## src/rtl/div_pkg.sv

```systemverilog
// Shared types and helpers for the sequential restoring divider.
// Helpers work on 64-bit values; callers cast the result back to their width.
package div_pkg;

   typedef enum logic [2:0] {IDLE, ITER, FIX, DONE, ZERO} state_e;

   // Smallest width that can hold the value n (i.e. clog2(n+1)).
   function automatic int cnt_w(input int n);
      int w;
      w = 0;
      for (int i = 0; i < 31; i++)
         if ((1 << i) < n + 1) w = i + 1;
      return w;
   endfunction

   function automatic logic [63:0] neg(input logic [63:0] v);
      return ~v + 64'd1;
   endfunction

   // Two's-complement magnitude of a w-bit value held in the low bits of v.
   // abs(MIN) comes out as 2^(w-1), which still fits as an unsigned w-bit value.
   function automatic logic [63:0] abs_val(input logic [63:0] v, input int w);
      return v[w-1] ? neg(v) : v;
   endfunction

endpackage

```

## src/rtl/div_step.sv

```systemverilog
// One restoring division step: shift in the next dividend bit, trial-subtract the divisor.
module div_step #(
   parameter int WL = 8
) (
   input  logic [WL-1:0] i_rh,
   input  logic          i_bit,
   input  logic [WL-1:0] i_d,
   output logic [WL-1:0] o_rh,
   output logic          o_q
);

   // The shifted partial remainder needs one extra bit so the compare cannot wrap.
   logic [WL:0]   w_sh;
   logic [WL-1:0] w_diff;

   assign w_sh   = {i_rh, i_bit};
   assign o_q    = (w_sh >= {1'b0, i_d});
   // When the subtraction is taken the true result is below d, so WL bits suffice.
   assign w_diff = w_sh[WL-1:0] - i_d;
   assign o_rh   = o_q ? w_diff : w_sh[WL-1:0];

endmodule

```

## src/rtl/seq_restoring_divider.sv

```systemverilog
// Multi-cycle restoring divider with signed/unsigned mode, start/ready/done handshake,
// divide-by-zero and signed-overflow flags. One operation in flight at a time.
module seq_restoring_divider
   import div_pkg::*;
#(
   parameter int WL        = 8,
   parameter bit SIGNED_EN = 1'b1
) (
   input  logic          CLK,
   input  logic          RST,
   input  logic          start,
   input  logic          signed_mode,
   input  logic [WL-1:0] dividend,
   input  logic [WL-1:0] divisor,
   output logic          ready,
   output logic          busy,
   output logic          done,
   output logic [WL-1:0] quotient,
   output logic [WL-1:0] remainder,
   output logic          div_by_zero,
   output logic          overflow
);

   localparam int CW = cnt_w(WL);

   state_e        r_state;
   logic [CW-1:0] r_cnt;
   logic [WL-1:0] r_rh, r_rl, r_d, r_dvd;
   logic          r_neg_q, r_neg_r, r_ovf;
   logic          r_ready, r_done, r_dbz, r_ov;
   logic [WL-1:0] r_q, r_r;

   logic          w_sgn;
   logic [WL-1:0] w_abs_n, w_abs_d, w_rh_nxt, w_q_fix, w_r_fix;
   logic          w_qbit;

   assign w_sgn   = SIGNED_EN && signed_mode;
   assign w_abs_n = w_sgn ? WL'(abs_val(64'(dividend), WL)) : dividend;
   assign w_abs_d = w_sgn ? WL'(abs_val(64'(divisor), WL))  : divisor;
   // Truncating division: quotient sign from the operand signs, remainder follows the dividend.
   assign w_q_fix = r_neg_q ? WL'(neg(64'(r_rl))) : r_rl;
   assign w_r_fix = r_neg_r ? WL'(neg(64'(r_rh))) : r_rh;

   div_step #(.WL(WL)) u_step (
      .i_rh  (r_rh),
      .i_bit (r_rl[WL-1]),
      .i_d   (r_d),
      .o_rh  (w_rh_nxt),
      .o_q   (w_qbit)
   );

   always_ff @(posedge CLK or negedge RST) begin
      if (!RST) begin
         r_state <= IDLE;
         r_cnt   <= '0;
         r_rh    <= '0;
         r_rl    <= '0;
         r_d     <= '0;
         r_dvd   <= '0;
         r_neg_q <= 1'b0;
         r_neg_r <= 1'b0;
         r_ovf   <= 1'b0;
         r_ready <= 1'b1;
         r_done  <= 1'b0;
         r_q     <= '0;
         r_r     <= '0;
         r_dbz   <= 1'b0;
         r_ov    <= 1'b0;
      end else begin
         r_done <= 1'b0;
         case (r_state)
            IDLE: begin
               if (start) begin
                  r_dvd   <= dividend;
                  r_d     <= w_abs_d;
                  r_rl    <= w_abs_n;
                  r_rh    <= '0;
                  r_cnt   <= CW'(WL);
                  r_neg_q <= w_sgn && (dividend[WL-1] ^ divisor[WL-1]);
                  r_neg_r <= w_sgn && dividend[WL-1];
                  r_ovf   <= w_sgn && (dividend == {1'b1, {(WL-1){1'b0}}}) && (&divisor);
                  r_ready <= 1'b0;
                  r_state <= (divisor == '0) ? ZERO : ITER;
               end
            end
            ITER: begin
               // Quotient bits shift into rl as the dividend bits shift out of it.
               r_rh  <= w_rh_nxt;
               r_rl  <= {r_rl[WL-2:0], w_qbit};
               r_cnt <= r_cnt - CW'(1);
               if (r_cnt == CW'(1)) r_state <= FIX;
            end
            FIX: begin
               r_q     <= w_q_fix;
               r_r     <= w_r_fix;
               r_dbz   <= 1'b0;
               r_ov    <= r_ovf;
               r_done  <= 1'b1;
               r_state <= DONE;
            end
            ZERO: begin
               r_q     <= '1;
               r_r     <= r_dvd;
               r_dbz   <= 1'b1;
               r_ov    <= 1'b0;
               r_done  <= 1'b1;
               r_state <= DONE;
            end
            DONE: begin
               r_ready <= 1'b1;
               r_state <= IDLE;
            end
            default: begin
               r_ready <= 1'b1;
               r_state <= IDLE;
            end
         endcase
      end
   end

   assign ready       = r_ready;
   assign busy        = ~r_ready;
   assign done        = r_done;
   assign quotient    = r_q;
   assign remainder   = r_r;
   assign div_by_zero = r_dbz;
   assign overflow    = r_ov;

endmodule

```

## config.mk

```make
export PLATFORM = asap7
export DESIGN_NAME = seq_restoring_divider
export DESIGN_NICKNAME = d
export VERILOG_FILES = /design/src/rtl/div_pkg.sv /design/src/rtl/div_step.sv /design/src/rtl/seq_restoring_divider.sv
export SDC_FILE = /design/constraint.sdc
export NUM_CORES = 1
export LEC_CHECK = 0
export BUFFER_PORTS_ARGS = -buffer_cell BUFx2_ASAP7_75t_R
export CORE_AREA = 1.2 1.2 14.8 13.6
export CORNER = TC
export CTS_CLUSTER_DIAMETER = 15
export DETAILED_ROUTE_END_ITERATION = 10
export DIE_AREA = 0 0 16 14.8
export MAX_ROUTING_LAYER = M5
export SYNTH_ARGS = -nofsm -noshare
export SYNTH_HDL_FRONTEND = slang
export SYNTH_SLANG_ARGS = --single-unit
```

## constraint.sdc

```tcl
# times in ps, capacitances in fF
create_clock -name CLK -period 956 [get_ports CLK]
set_input_delay 143.4 -clock CLK [delete_from_list [all_inputs] [get_ports CLK]]
set_output_delay 143.4 -clock CLK [all_outputs]
set_load 1 [all_outputs]
```

Word-level counts from Yosys, hierarchy flattened
Cells that the tools add are included.
{ "totals": {"elab_cells": 75, "input_bits": 20, "regBits": 62} }
{ "op_classes": {"addsub": 6, "bitwise_logic": 7, "n_mux": 24, "n_reduce_logical": 15, "n_lt_le_gt_ge": 1, "eq_ne": 7} }
{ "op_table": {"columns": ["operator", "count"], "rows": [
  ["2-to-1 mux 8 bit", 9],
  ["one-hot mux 8 bit (2 select lines)", 4],
  ["adder 8 x 1 -> 8 bit (second input constant)", 4],
  ["inverter 8 bit", 4],
  [">= comparator 9 x 8 -> 1 bit", 1],
  ["2-to-1 mux 3 bit", 3],
  ["one-hot mux 3 bit (3 select lines)", 1],
  ["== test 8 bit (second input constant)", 1],
  ["logical NOT 8 bit", 1],
  ["one-hot mux 4 bit (2 select lines)", 1],
  ["AND reduction 2 bit", 4],
  ["AND reduction 8 bit", 1],
  ["subtractor 8 bit", 1],
  ["one-hot mux 1 bit (2 select lines)", 3],
  ["== test 4 x 1 -> 1 bit (second input constant)", 1],
  ["logical AND 1 bit", 4],
  ["2-to-1 mux 4 bit", 1],
  ["!= test 2 bit (second input constant)", 2],
  ["nonzero test 2 bit", 2],
  ["subtractor 4 x 1 -> 4 bit (second input constant)", 1],
  ["== test 3 x 1 -> 1 bit (second input constant)", 1],
  ["== test 3 x 2 -> 1 bit (second input constant)", 1],
  ["== test 3 bit (second input constant)", 1],
  ["logical NOT 3 bit", 1],
  ["other kinds (5)", 7]
]} }

Depth between registers and ports, before layout
Gate-level depths: netlist of run 1.
{ "depth": {"ltp_word": 6, "depth_mapped": 10} }

By module
From an unflattened synthesis of run 1, not the netlist that was laid out.
{ "hier_totals": {"cells_unflattened": 425, "area_unflattened_um2": 60.186} }
{ "by_module_without_submodules": {"columns": ["mod", "instances", "cells_per_inst", "area_per_inst_um2"], "rows": [
  ["seq_restoring_divider", 1, 338, 50.491],
  ["div_step", 1, 87, 9.696]
]} }

Worst setup path after synthesis of run 1
OpenSTA, ideal clock, no wires.
{ "synth_path": {"kind": "in2reg", "start": "input divisor[2]", "end": "register r_state[0]", "stages": 6, "arrival_ps": 320.8, "n_path_buf": 0, "required_time_ps": 947.3, "path_slack_ps": 626.5, "cell_sequence": "OR3x1 > OR3x1 > OR3x1 > OR2x2 > AO21x1 > AO32x1"} }
{ "synth_via": {"elab_chain_cells": 4} }
{ "synth_rtl": {"columns": ["element", "line", "text"], "rows": [
  ["start: declaration", "seq_restoring_divider.sv:14", "input logic [WL-1:0] divisor,"],
  ["logical NOT 8 bit", "seq_restoring_divider.sv:83", "r_state <= (divisor == '0) ? ZERO : ITER;"],
  ["2-to-1 mux 3 bit", "seq_restoring_divider.sv:83", null],
  ["2-to-1 mux 3 bit", "seq_restoring_divider.sv:73", "if (start) begin"],
  ["one-hot mux 3 bit (3 select lines)", "seq_restoring_divider.sv:71", "case (r_state)"],
  ["end signal: assignment", "seq_restoring_divider.sv:83", null],
  ["end: declaration", "seq_restoring_divider.sv:26", "state_e r_state;"]
]} }
Every way passes these cells. The select of a mux whose other input is x is not followed.
A chain may end at the register's enable or synchronous reset.

Worst setup path after layout of run 1
{ "layout_path": {"start": "register r_state[2]", "end": "register r_rh[5]"} }
{ "layout_via": {"elab_chain_cells": 3, "word_cells_on_any_way": 6, "classes_between": "eq/ne (2); mux (1); reduce/logical (3)"} }
{ "layout_rtl": {"columns": ["element", "line", "text"], "rows": [
  ["== test 3 x 1 -> 1 bit or logical NOT 3 bit (tied branches)", "seq_restoring_divider.sv:71", null],
  ["nonzero test 2 bit (no source line) or != test 2 bit (tied branches)", null, null],
  ["AND reduction 2 bit (no source line)", null, null],
  ["end signal: assignment", "seq_restoring_divider.sv:88", "r_rh <= w_rh_nxt;"],
  ["end: declaration", "seq_restoring_divider.sv:28", "logic [WL-1:0] r_rh, r_rl, r_d, r_dvd;"]
]} }
Several ways; a longest one is shown, not always the timed one.

==> impl_metrics.tcl, run 1 <==
set metrics [dict create \
    seq_area_um2 23.5 \
    rsz0062_at_grt "false" \
    track_usage 0.0807 \
    grt_max_degree 63 \
    grt_pass1_wl_um 1840 \
    ys_warn_count 1 \
    critical_path_required_ps 1012 \
    die_area_um2 237 \
    cts_buffers 9 \
    crit_family "simple AND/OR/NAND/NOR gates" \
    finalNonFillerCells 585 \
    htreeDepth 3 \
    critical_path_cell_count 5 \
    drc 0 \
    synth_seq_area_share 0.415 \
    worst-r2r-cell-count 5 \
    slew_headroom 0.366 \
    synthesis.area_um2 56.6 \
    cp_max_fo 16 \
    area_growth_pct 15.9 \
    outcome "finished clean" \
    path_buf_inv 2 \
    r2r-start "r_state[2]" \
    m2_length_um 504 \
    slowest_delay_ps 106 \
    hold_class "reg -> reg" \
    insertion_delay_ps 63 \
    cp_slowest_cell "DFFASRHQNx1" \
    r2r_slack_ps 573 \
    yosysTopAreaCellShare 0.415 \
    path_class "reg -> reg" \
    core_area_um2 165 \
    post-place-ws_ps 572 \
    crit_path_frequent_cell "INVx1" \
    fin_area_um2 65.6 \
    final_util 0.398 \
    m3_length_um 531 \
    finalSetupViolCount 0 \
    min_period_ps 383 \
    postCtsSetupBuffers 0 \
    crit_end "r_rh[5]" \
    die_h_um 14.8 \
    clock_skew_ps 3.71 \
    drt_iter0_drc 123 \
    gr-total-overflow 0 \
    die_w_um 16 \
    place_congestion 0.614 \
    routed_via_density 6.65 \
    maxCapViolations 0 \
    ys_seq_elements 62 \
    dp.cells 569 \
    dr_wl_m4_um 90 \
    place_area_um2 63.6 \
    setup_tns_ps 0 \
    ctsLongestPathBuffers 2 \
    cts_tree "built" \
    yosysUniqueCellTypes 38 \
    max-vdd-ir-drop_v 0.00165 \
    cts_resized 0 \
    place_hpwl_um 885 \
    ios 41 \
    clock-sinks 62 \
    clk_pin_slew_ps 21 \
    vias 3888 \
    worst_pin_slew_ps 203 \
    fillers 822 \
    crit_start "r_state[2]" \
    drt_wl_total_um 1160 \
    netlist_instances 394 \
    async_flop_share 1.00 \
    finalPower_mw 0.508 \
    yosys-top-cells-count "62 x DFFASRHQNx1, 48 x INVx1, 35 x AO21x1, 27 x NAND2x1, 23 x XNOR2x2" \
    layout.nets 511 \
    antenna_cells 0 \
    fin_crit_sh 0.401 \
    synthTopCellsByArea "DFFASRHQNx1 42%, XNOR2x2 6.5%, AO21x1 5.4%, NAND2x1 4.2%, INVx1 3.7%" \
    yosysMostFrequentCell "DFFASRHQNx1" \
    ant_nets 0 \
    r2r_end "r_rh[5]" \
    crit_arrival_ps 439 \
    rows 45 \
    p_leak_nw 42.3 \
    io_buffers 40 \
    max_freq_mhz 2610 \
    initial_core_util 0.344 \
    synth_area_leader_cell "DFFASRHQNx1" \
    avgSynthCellArea_um2 0.144 \
    grt_pass1_vias 3545 \
    ctsRootBufferMaster "BUFx4" \
    critical_path.cell_chain "INVx1 -> OR3x1 -> NAND2x2 -> INVx1 -> AO32x1" \
    holdWs_ps 56.3 \
    final_hold_viol_count 0 \
    drive_above_1_share 0.319 \
    firstDrtPassIters 4 \
    ctsHoldBuffers 0 \
    drv_slew 0 \
    crit_path_start_kind "flop" \
    multi_input_area_um2 29.4 \
    setup.worst_path.end_class "flop" \
    powerDensity_nw_per_um2 7750 \
    drt-wirelength-per-cell_um 1.98 \
    worst_slack_ps 573 \
    synth_top_flop_cell "DFFASRHQNx1" \
]
[worst min path at each step]
stage | start | endpoint | slack [ps] | cells after the start
floorplan | quotient[2] | quotient[2] | 55 | 1
global placement | quotient[5] | quotient[5] | 57 | 1
detailed placement | quotient[6] | quotient[6] | 58 | 1
CTS | quotient[6] | quotient[6] | 57 | 1
global route | quotient[6] | quotient[6] | 59 | 1
finish | quotient[6] | quotient[6] | 56 | 1
[where the power goes]
group / internal, mW / leakage, nW / switching, mW / total, mW
logic: 0.153 / 29.3 / 0.121 / 0.274
registers: 0.123 / 10.5 / 0.0455 / 0.169
clock network: 0.0374 / 2.58 / 0.0276 / 0.0650
total: 0.314 / 42.3 / 0.194 / 0.508
[layout make-up]
| cell class | count | area share |
|---|---|---|
| clock inverters | 1 | 0.00133 |
| repair buffers | 42 | 0.0471 |
| clock buffers | 15 | 0.0293 |
| tie cells | 62 | 0.0413 |
| inverters | 50 | 0.0340 |
| multi-input cells | 263 | 0.449 |
| well taps | 90 | 0.0400 |
| flip-flops and latches | 62 | 0.358 |
[layout by cell type (no fill, tap or decap), types with 2 or more instances in the layout]
master	count
AND3x1	17
XOR2x2	8
BUFx10	2
AND2x4	6
AO221x1	6
TIEHIx1	62
AO32x1	9
OR2x2	9
DFFASRHQNx1	62
NOR2x1	15
INVx1	48
AND4x1	3
AND5x1	3
XNOR2x1	6
AO21x1	35
BUFx3	2
OAI21x1	6
XNOR2x2	23
OAI22x1	7
AND2x2	13
NAND2x1	27
MAJx2	4
BUFx4	9
AOI21x1	6
AOI22x1	6
AO222x2	2
OA21x2	17
BUFx8	3
OR3x1	17
BUFx2	41
OA211x2	11
[logic make-up after synthesis]
logic type                 after synthesis  synth area share
buffers and inverters                   68            0.0641
xor gates and xnor gates                37             0.106
DFF                                     62             0.415
adders and majority gates                6            0.0155
AOI/OAI and AO/OA                      109             0.217
other                                    1          0.000773
and+or+nand+nor                        111             0.181
[worst register-to-register path, delay by kind of cell (launching register included)]
kind                   cells  stage delay [ps]
AO/OA/AOI/OAI              1               44
flip-flops                 1              106
AND/OR/NAND/NOR            2              140
buffers and inverters      2               87
[registers in the layout, summed over array words and instances (netlist names), 3 cells and up]
name       flops
quotient       8
r_cnt          4
r_d            8
r_dvd          8
r_rh           8
r_rl           8
r_state        3
remainder      8
[routing by layer]
| layer | GRT usage | share of wire | up-vias |
|---|---|---|---|
| M1 | - | - | 1462 |
| M3 | 0.115 | 0.46 | 195 |
| M6 | - | 0 | 0 |
| M5 | 0.0208 | 0.028 | 0 |
| M7 | - | 0 | - |
| M4 | 0.0191 | 0.078 | 30 |
| M2 | 0.149 | 0.43 | 2201 |
Power figures use the tool's default switching activity.
==> run 2: changes to the inputs <==
clock period = 360 ps   (was 956 ps; I/O delays follow)
==> impl_metrics.tcl, run 2 (same netlist as run 1, synthesis figures left out) <==
set metrics [dict create \
    maxCapViolations 0 \
    drt_wl_total_um 1210 \
    htreeDepth 3 \
    hold_class "in -> async" \
    gr-total-overflow 0 \
    slew_headroom 0.592 \
    r2r-start "r_rh[2]" \
    ctsRootBufferMaster "BUFx4" \
    vias 4038 \
    dp.cells 587 \
    grt_max_degree 41 \
    fin_crit_sh 0.941 \
    layout.nets 529 \
    insertion_delay_ps 63 \
    grt_pass1_wl_um 1880 \
    area_growth_pct 18.8 \
    min_period_ps 339 \
    clock-sinks 62 \
    crit_start "r_rh[2]" \
    max-vdd-ir-drop_v 0.00429 \
    routed_via_density 6.70 \
    antenna_cells 0 \
    place_congestion 0.618 \
    ctsLongestPathBuffers 2 \
    drc 0 \
    p_leak_nw 44.8 \
    rsz0062_at_grt "false" \
    max_freq_mhz 2950 \
    crit_path_start_kind "flop" \
    top_layer "M5" \
    core_area_um2 165 \
    cts_buffers 9 \
    finalNonFillerCells 603 \
    mostFrequentLayoutCells "62 x DFFASRHQNx1, 62 x TIEHIx1, 48 x INVx1" \
    drt_iter0_drc 91 \
    ctsHoldBuffers 0 \
    powerDensity_nw_per_um2 20700 \
    finalSetupViolCount 0 \
    outcome "finished clean" \
    die_h_um 14.8 \
    rows 45 \
    cts_resized 0 \
    drive_above_1_share 0.343 \
    crit_arrival_ps 386 \
    clock_skew_ps 3.78 \
    place_hpwl_um 917 \
    m2_length_um 524 \
    die_area_um2 237 \
    m3_length_um 539 \
    clk_pin_slew_ps 22 \
    worst_pin_slew_ps 131 \
    r2r_slack_ps 21 \
    critical_path_required_ps 407 \
    dr_wl_m4_um 109 \
    drv_slew 0 \
    initial_core_util 0.344 \
    setup_tns_ps 0 \
    firstDrtPassIters 4 \
    final_hold_viol_count 0 \
    grt_pass1_vias 3599 \
    path_class "reg -> reg" \
    setup.worst_path.end_class "flop" \
    cts_tree "built" \
    track_usage 0.0823 \
    ios 41 \
    die_w_um 16 \
    ant_nets 0 \
    postCtsSetupBuffers 0 \
    cp_max_fo 8 \
    drt-wirelength-per-cell_um 2.00 \
    io_buffers 40 \
]
==> run 2: cell types whose count changed in the layout (fill, tap and decap cells not counted), sizes merged <==
cell / before / now
BUF: 57 / 75
==> run 2: final timing paths <==
kind                            cells after the start           end
min in group CLK                                    2      r_dvd[2]
worst min-delay path                                1       r_rh[7]
worst max-delay path                                7       r_rh[7]
worst max register to register                      7       r_rh[7]
worst min register to register                      1  remainder[1]
max in group asynchronous                           2      r_cnt[0]
==> run 2: stage by stage <==
stage / cell area [um2] / hold slack (ps) / util / total power, mW / setup slack [ps]
after detailed placement: 65.2 / 57.6 / 0.396 / 1.22 / 23.8
after global routing: 67.2 / 1.35 / 0.408 / 1.44 / 13.8
after CTS: 67.2 / 4.85 / 0.408 / 1.39 / 21.6
final: 67.2 / 2.81 / 0.408 / 1.39 / 21.2
after floorplan: 59.3 / 27.3 / - / 1.09 / 34.3
after global placement: 65.2 / 57.1 / 0.396 / 1.21 / 28.2
==> run 2: layer usage <==
layer / global-route usage / vias to the layer above
M1: - / 1498
M7: - / -
M6: - / 0
M3: 0.113 / 232
M5: 0.0191 / 0
M4: 0.0220 / 33
M2: 0.156 / 2275
==> run 2: report_power, final <==
part | switching, mW | leakage (nW) | internal [mW]
clock | 0.0764 | 2.62 | 0.102
combinational | 0.352 | 31.8 | 0.437
sequential | 0.0957 | 10.5 | 0.327
total | 0.524 | 44.8 | 0.866
==> run 2: layout make-up <==
cell class,count,area [um2]
Tap cell,90,2.62
Timing Repair Buffer,60,4.72
Clock buffer,15,1.95
Clock inverter,1,0.0729
Inverter,50,2.23
Tie cell,62,2.71
Sequential cell,62,23.5
Fill cell,834,97.4
Multi-Input combinational cell,263,29.4
==> run 2: critical path, stage by stage (launching register included) <==
cell	delay, ps
DFFASRHQNx1	80
AO221x1	39
AO222x2	47
NAND2x1	20
AO21x1	53
AND5x1	50
OR3x1	17
AO21x2	15
==> run 3: changes to the inputs <==
HOLD_SLACK_MARGIN = 12.0   (was default)
SETUP_SLACK_MARGIN = 30.0   (was default)
==> impl_metrics.tcl, run 3 (same netlist as run 1, synthesis figures left out) <==
set metrics [dict create \
    routed_via_density 6.67 \
    ctsLongestPathBuffers 2 \
    cp_max_fo 8 \
    cts_buffers 9 \
    crit_arrival_ps 369 \
    gr-total-overflow 0 \
    place_congestion 0.618 \
    clock-sinks 62 \
    core_area_um2 165 \
    ant_nets 0 \
    io_buffers 40 \
    drt_wl_total_um 1210 \
    finalNonFillerCells 609 \
    clock_skew_ps 3.88 \
    max-vdd-ir-drop_v 0.00435 \
    path_buf_inv 0 \
    grt_pass1_wl_um 1880 \
    final_hold_viol_count 0 \
    finalSetupViolCount 0 \
    vias 4060 \
    dp.cells 587 \
    min_period_ps 322 \
    critical_path_required_ps 407 \
    htreeDepth 3 \
    cp_slowest_cell "DFFASRHQNx1" \
    place_hpwl_um 917 \
    path_class "reg -> reg" \
    ios 41 \
    p_leak_nw 45.5 \
    clk_pin_slew_ps 22 \
    powerDensity_nw_per_um2 20700 \
    die_h_um 14.8 \
    fin_crit_sh 0.894 \
    crit_path_start_kind "flop" \
    critical_path.cell_chain "AO221x1 -> AO222x2 -> NAND2x1 -> AO21x2 -> AND5x1 -> OR3x1 -> AO21x2" \
    drt-wirelength-per-cell_um 1.98 \
    finalPower_mw 1.40 \
    maxCapViolations 0 \
    worst_pin_slew_ps 131 \
    slew_headroom 0.592 \
    insertion_delay_ps 63 \
    mostFrequentLayoutCells "62 x DFFASRHQNx1, 62 x TIEHIx1, 47 x INVx1" \
    die_area_um2 237 \
    cts_tree "built" \
    max_freq_mhz 3110 \
    drt_iter0_drc 78 \
    drv_slew 0 \
    initial_core_util 0.344 \
    rows 45 \
    ctsRootBufferMaster "BUFx4" \
    drc 0 \
    rsz0062_at_grt "false" \
    layout.nets 535 \
    track_usage 0.0823 \
    area_growth_pct 19.7 \
    antenna_cells 0 \
    hold_class "in -> reg" \
    outcome "finished clean" \
    crit_path_frequent_cell "AO21x2" \
    die_w_um 16 \
    firstDrtPassIters 4 \
    grt_pass1_vias 3605 \
    holdWs_ps 17.1 \
    crit_family "compound AO/OA/AOI/OAI gates" \
    setup.worst_path.end_class "flop" \
    final_util 0.412 \
    drive_above_1_share 0.355 \
    setup_tns_ps 0 \
    grt_max_degree 41 \
    slowest_delay_ps 80 \
]
[run 3: cell count changes in the layout (fill, tap and decap cells not counted)]
| cell | previous run | this run |
|---|---|---|
| BUFx3 | 19 | 23 |
| BUFx2 | 41 | 43 |
| AO21x1 | 35 | 34 |
| AO21x2 | 1 | 2 |
| INVx1 | 48 | 47 |
| INVx2 | 1 | 2 |
[run 3: routing by layer]
layer,vias to the layer above,wire length [um],global-route usage
M3,238,541,0.113
M5,0,32,0.0191
M2,2279,515,0.156
M4,33,116,0.0220
M1,1510,-,-
M7,-,0,-
M6,0,0,-
[run 3: final timing paths]
path / slack [ps] / depth (start not counted) / to / start
setup / recovery: 38 / 7 / r_rh[7] / r_rh[2]
hold / removal: 17 / 2 / r_dvd[6] / dividend[6]
setup reg to reg: 38 / 7 / r_rh[7] / r_rh[2]
hold reg to reg: 56 / 1 / remainder[1] / r_dvd[1]
max in group asynchronous: 247 / 3 / r_cnt[0] / RST
min in group asynchronous: 18 / 2 / r_rh[5] / RST
[run 3: report_power, final]
part | total (mW) | internal [mW] | switching, mW | leakage, nW
combinational | 0.801 | 0.447 | 0.354 | 32.4
clock | 0.178 | 0.102 | 0.0763 | 2.62
sequential | 0.424 | 0.327 | 0.0964 | 10.5
[run 3: layout make-up]
class                      count  area [um2]
fill                         834        96.9
multi-input combinational    263        29.4
sequential                    62        23.5
timing repair buffer          66        5.22
tie                           62        2.71
tap                           90        2.62
inverter                      50        2.25
clock buffer                  15        1.95
clock inverter                 1      0.0729
[run 3: per-stage QoR]
step / cell area (um2) / worst slack [ps]
2_1_floorplan: 59.3 / 34.3
3_3_place_gp: 65.2 / 28.2
3_5_place_dp: 65.2 / 23.8
4_1_cts: 67.3 / 32.7
5_1_grt: 67.8 / 31.2
6_report: 67.8 / 38.0
[run 3: timing repair]
item                                    CTS  global route
endpoints found under the setup margin    8             1
gates resized for setup                   2             0
endpoints found under the hold margin    21             1
hold buffers                              1             1
setup buffers                             0             4
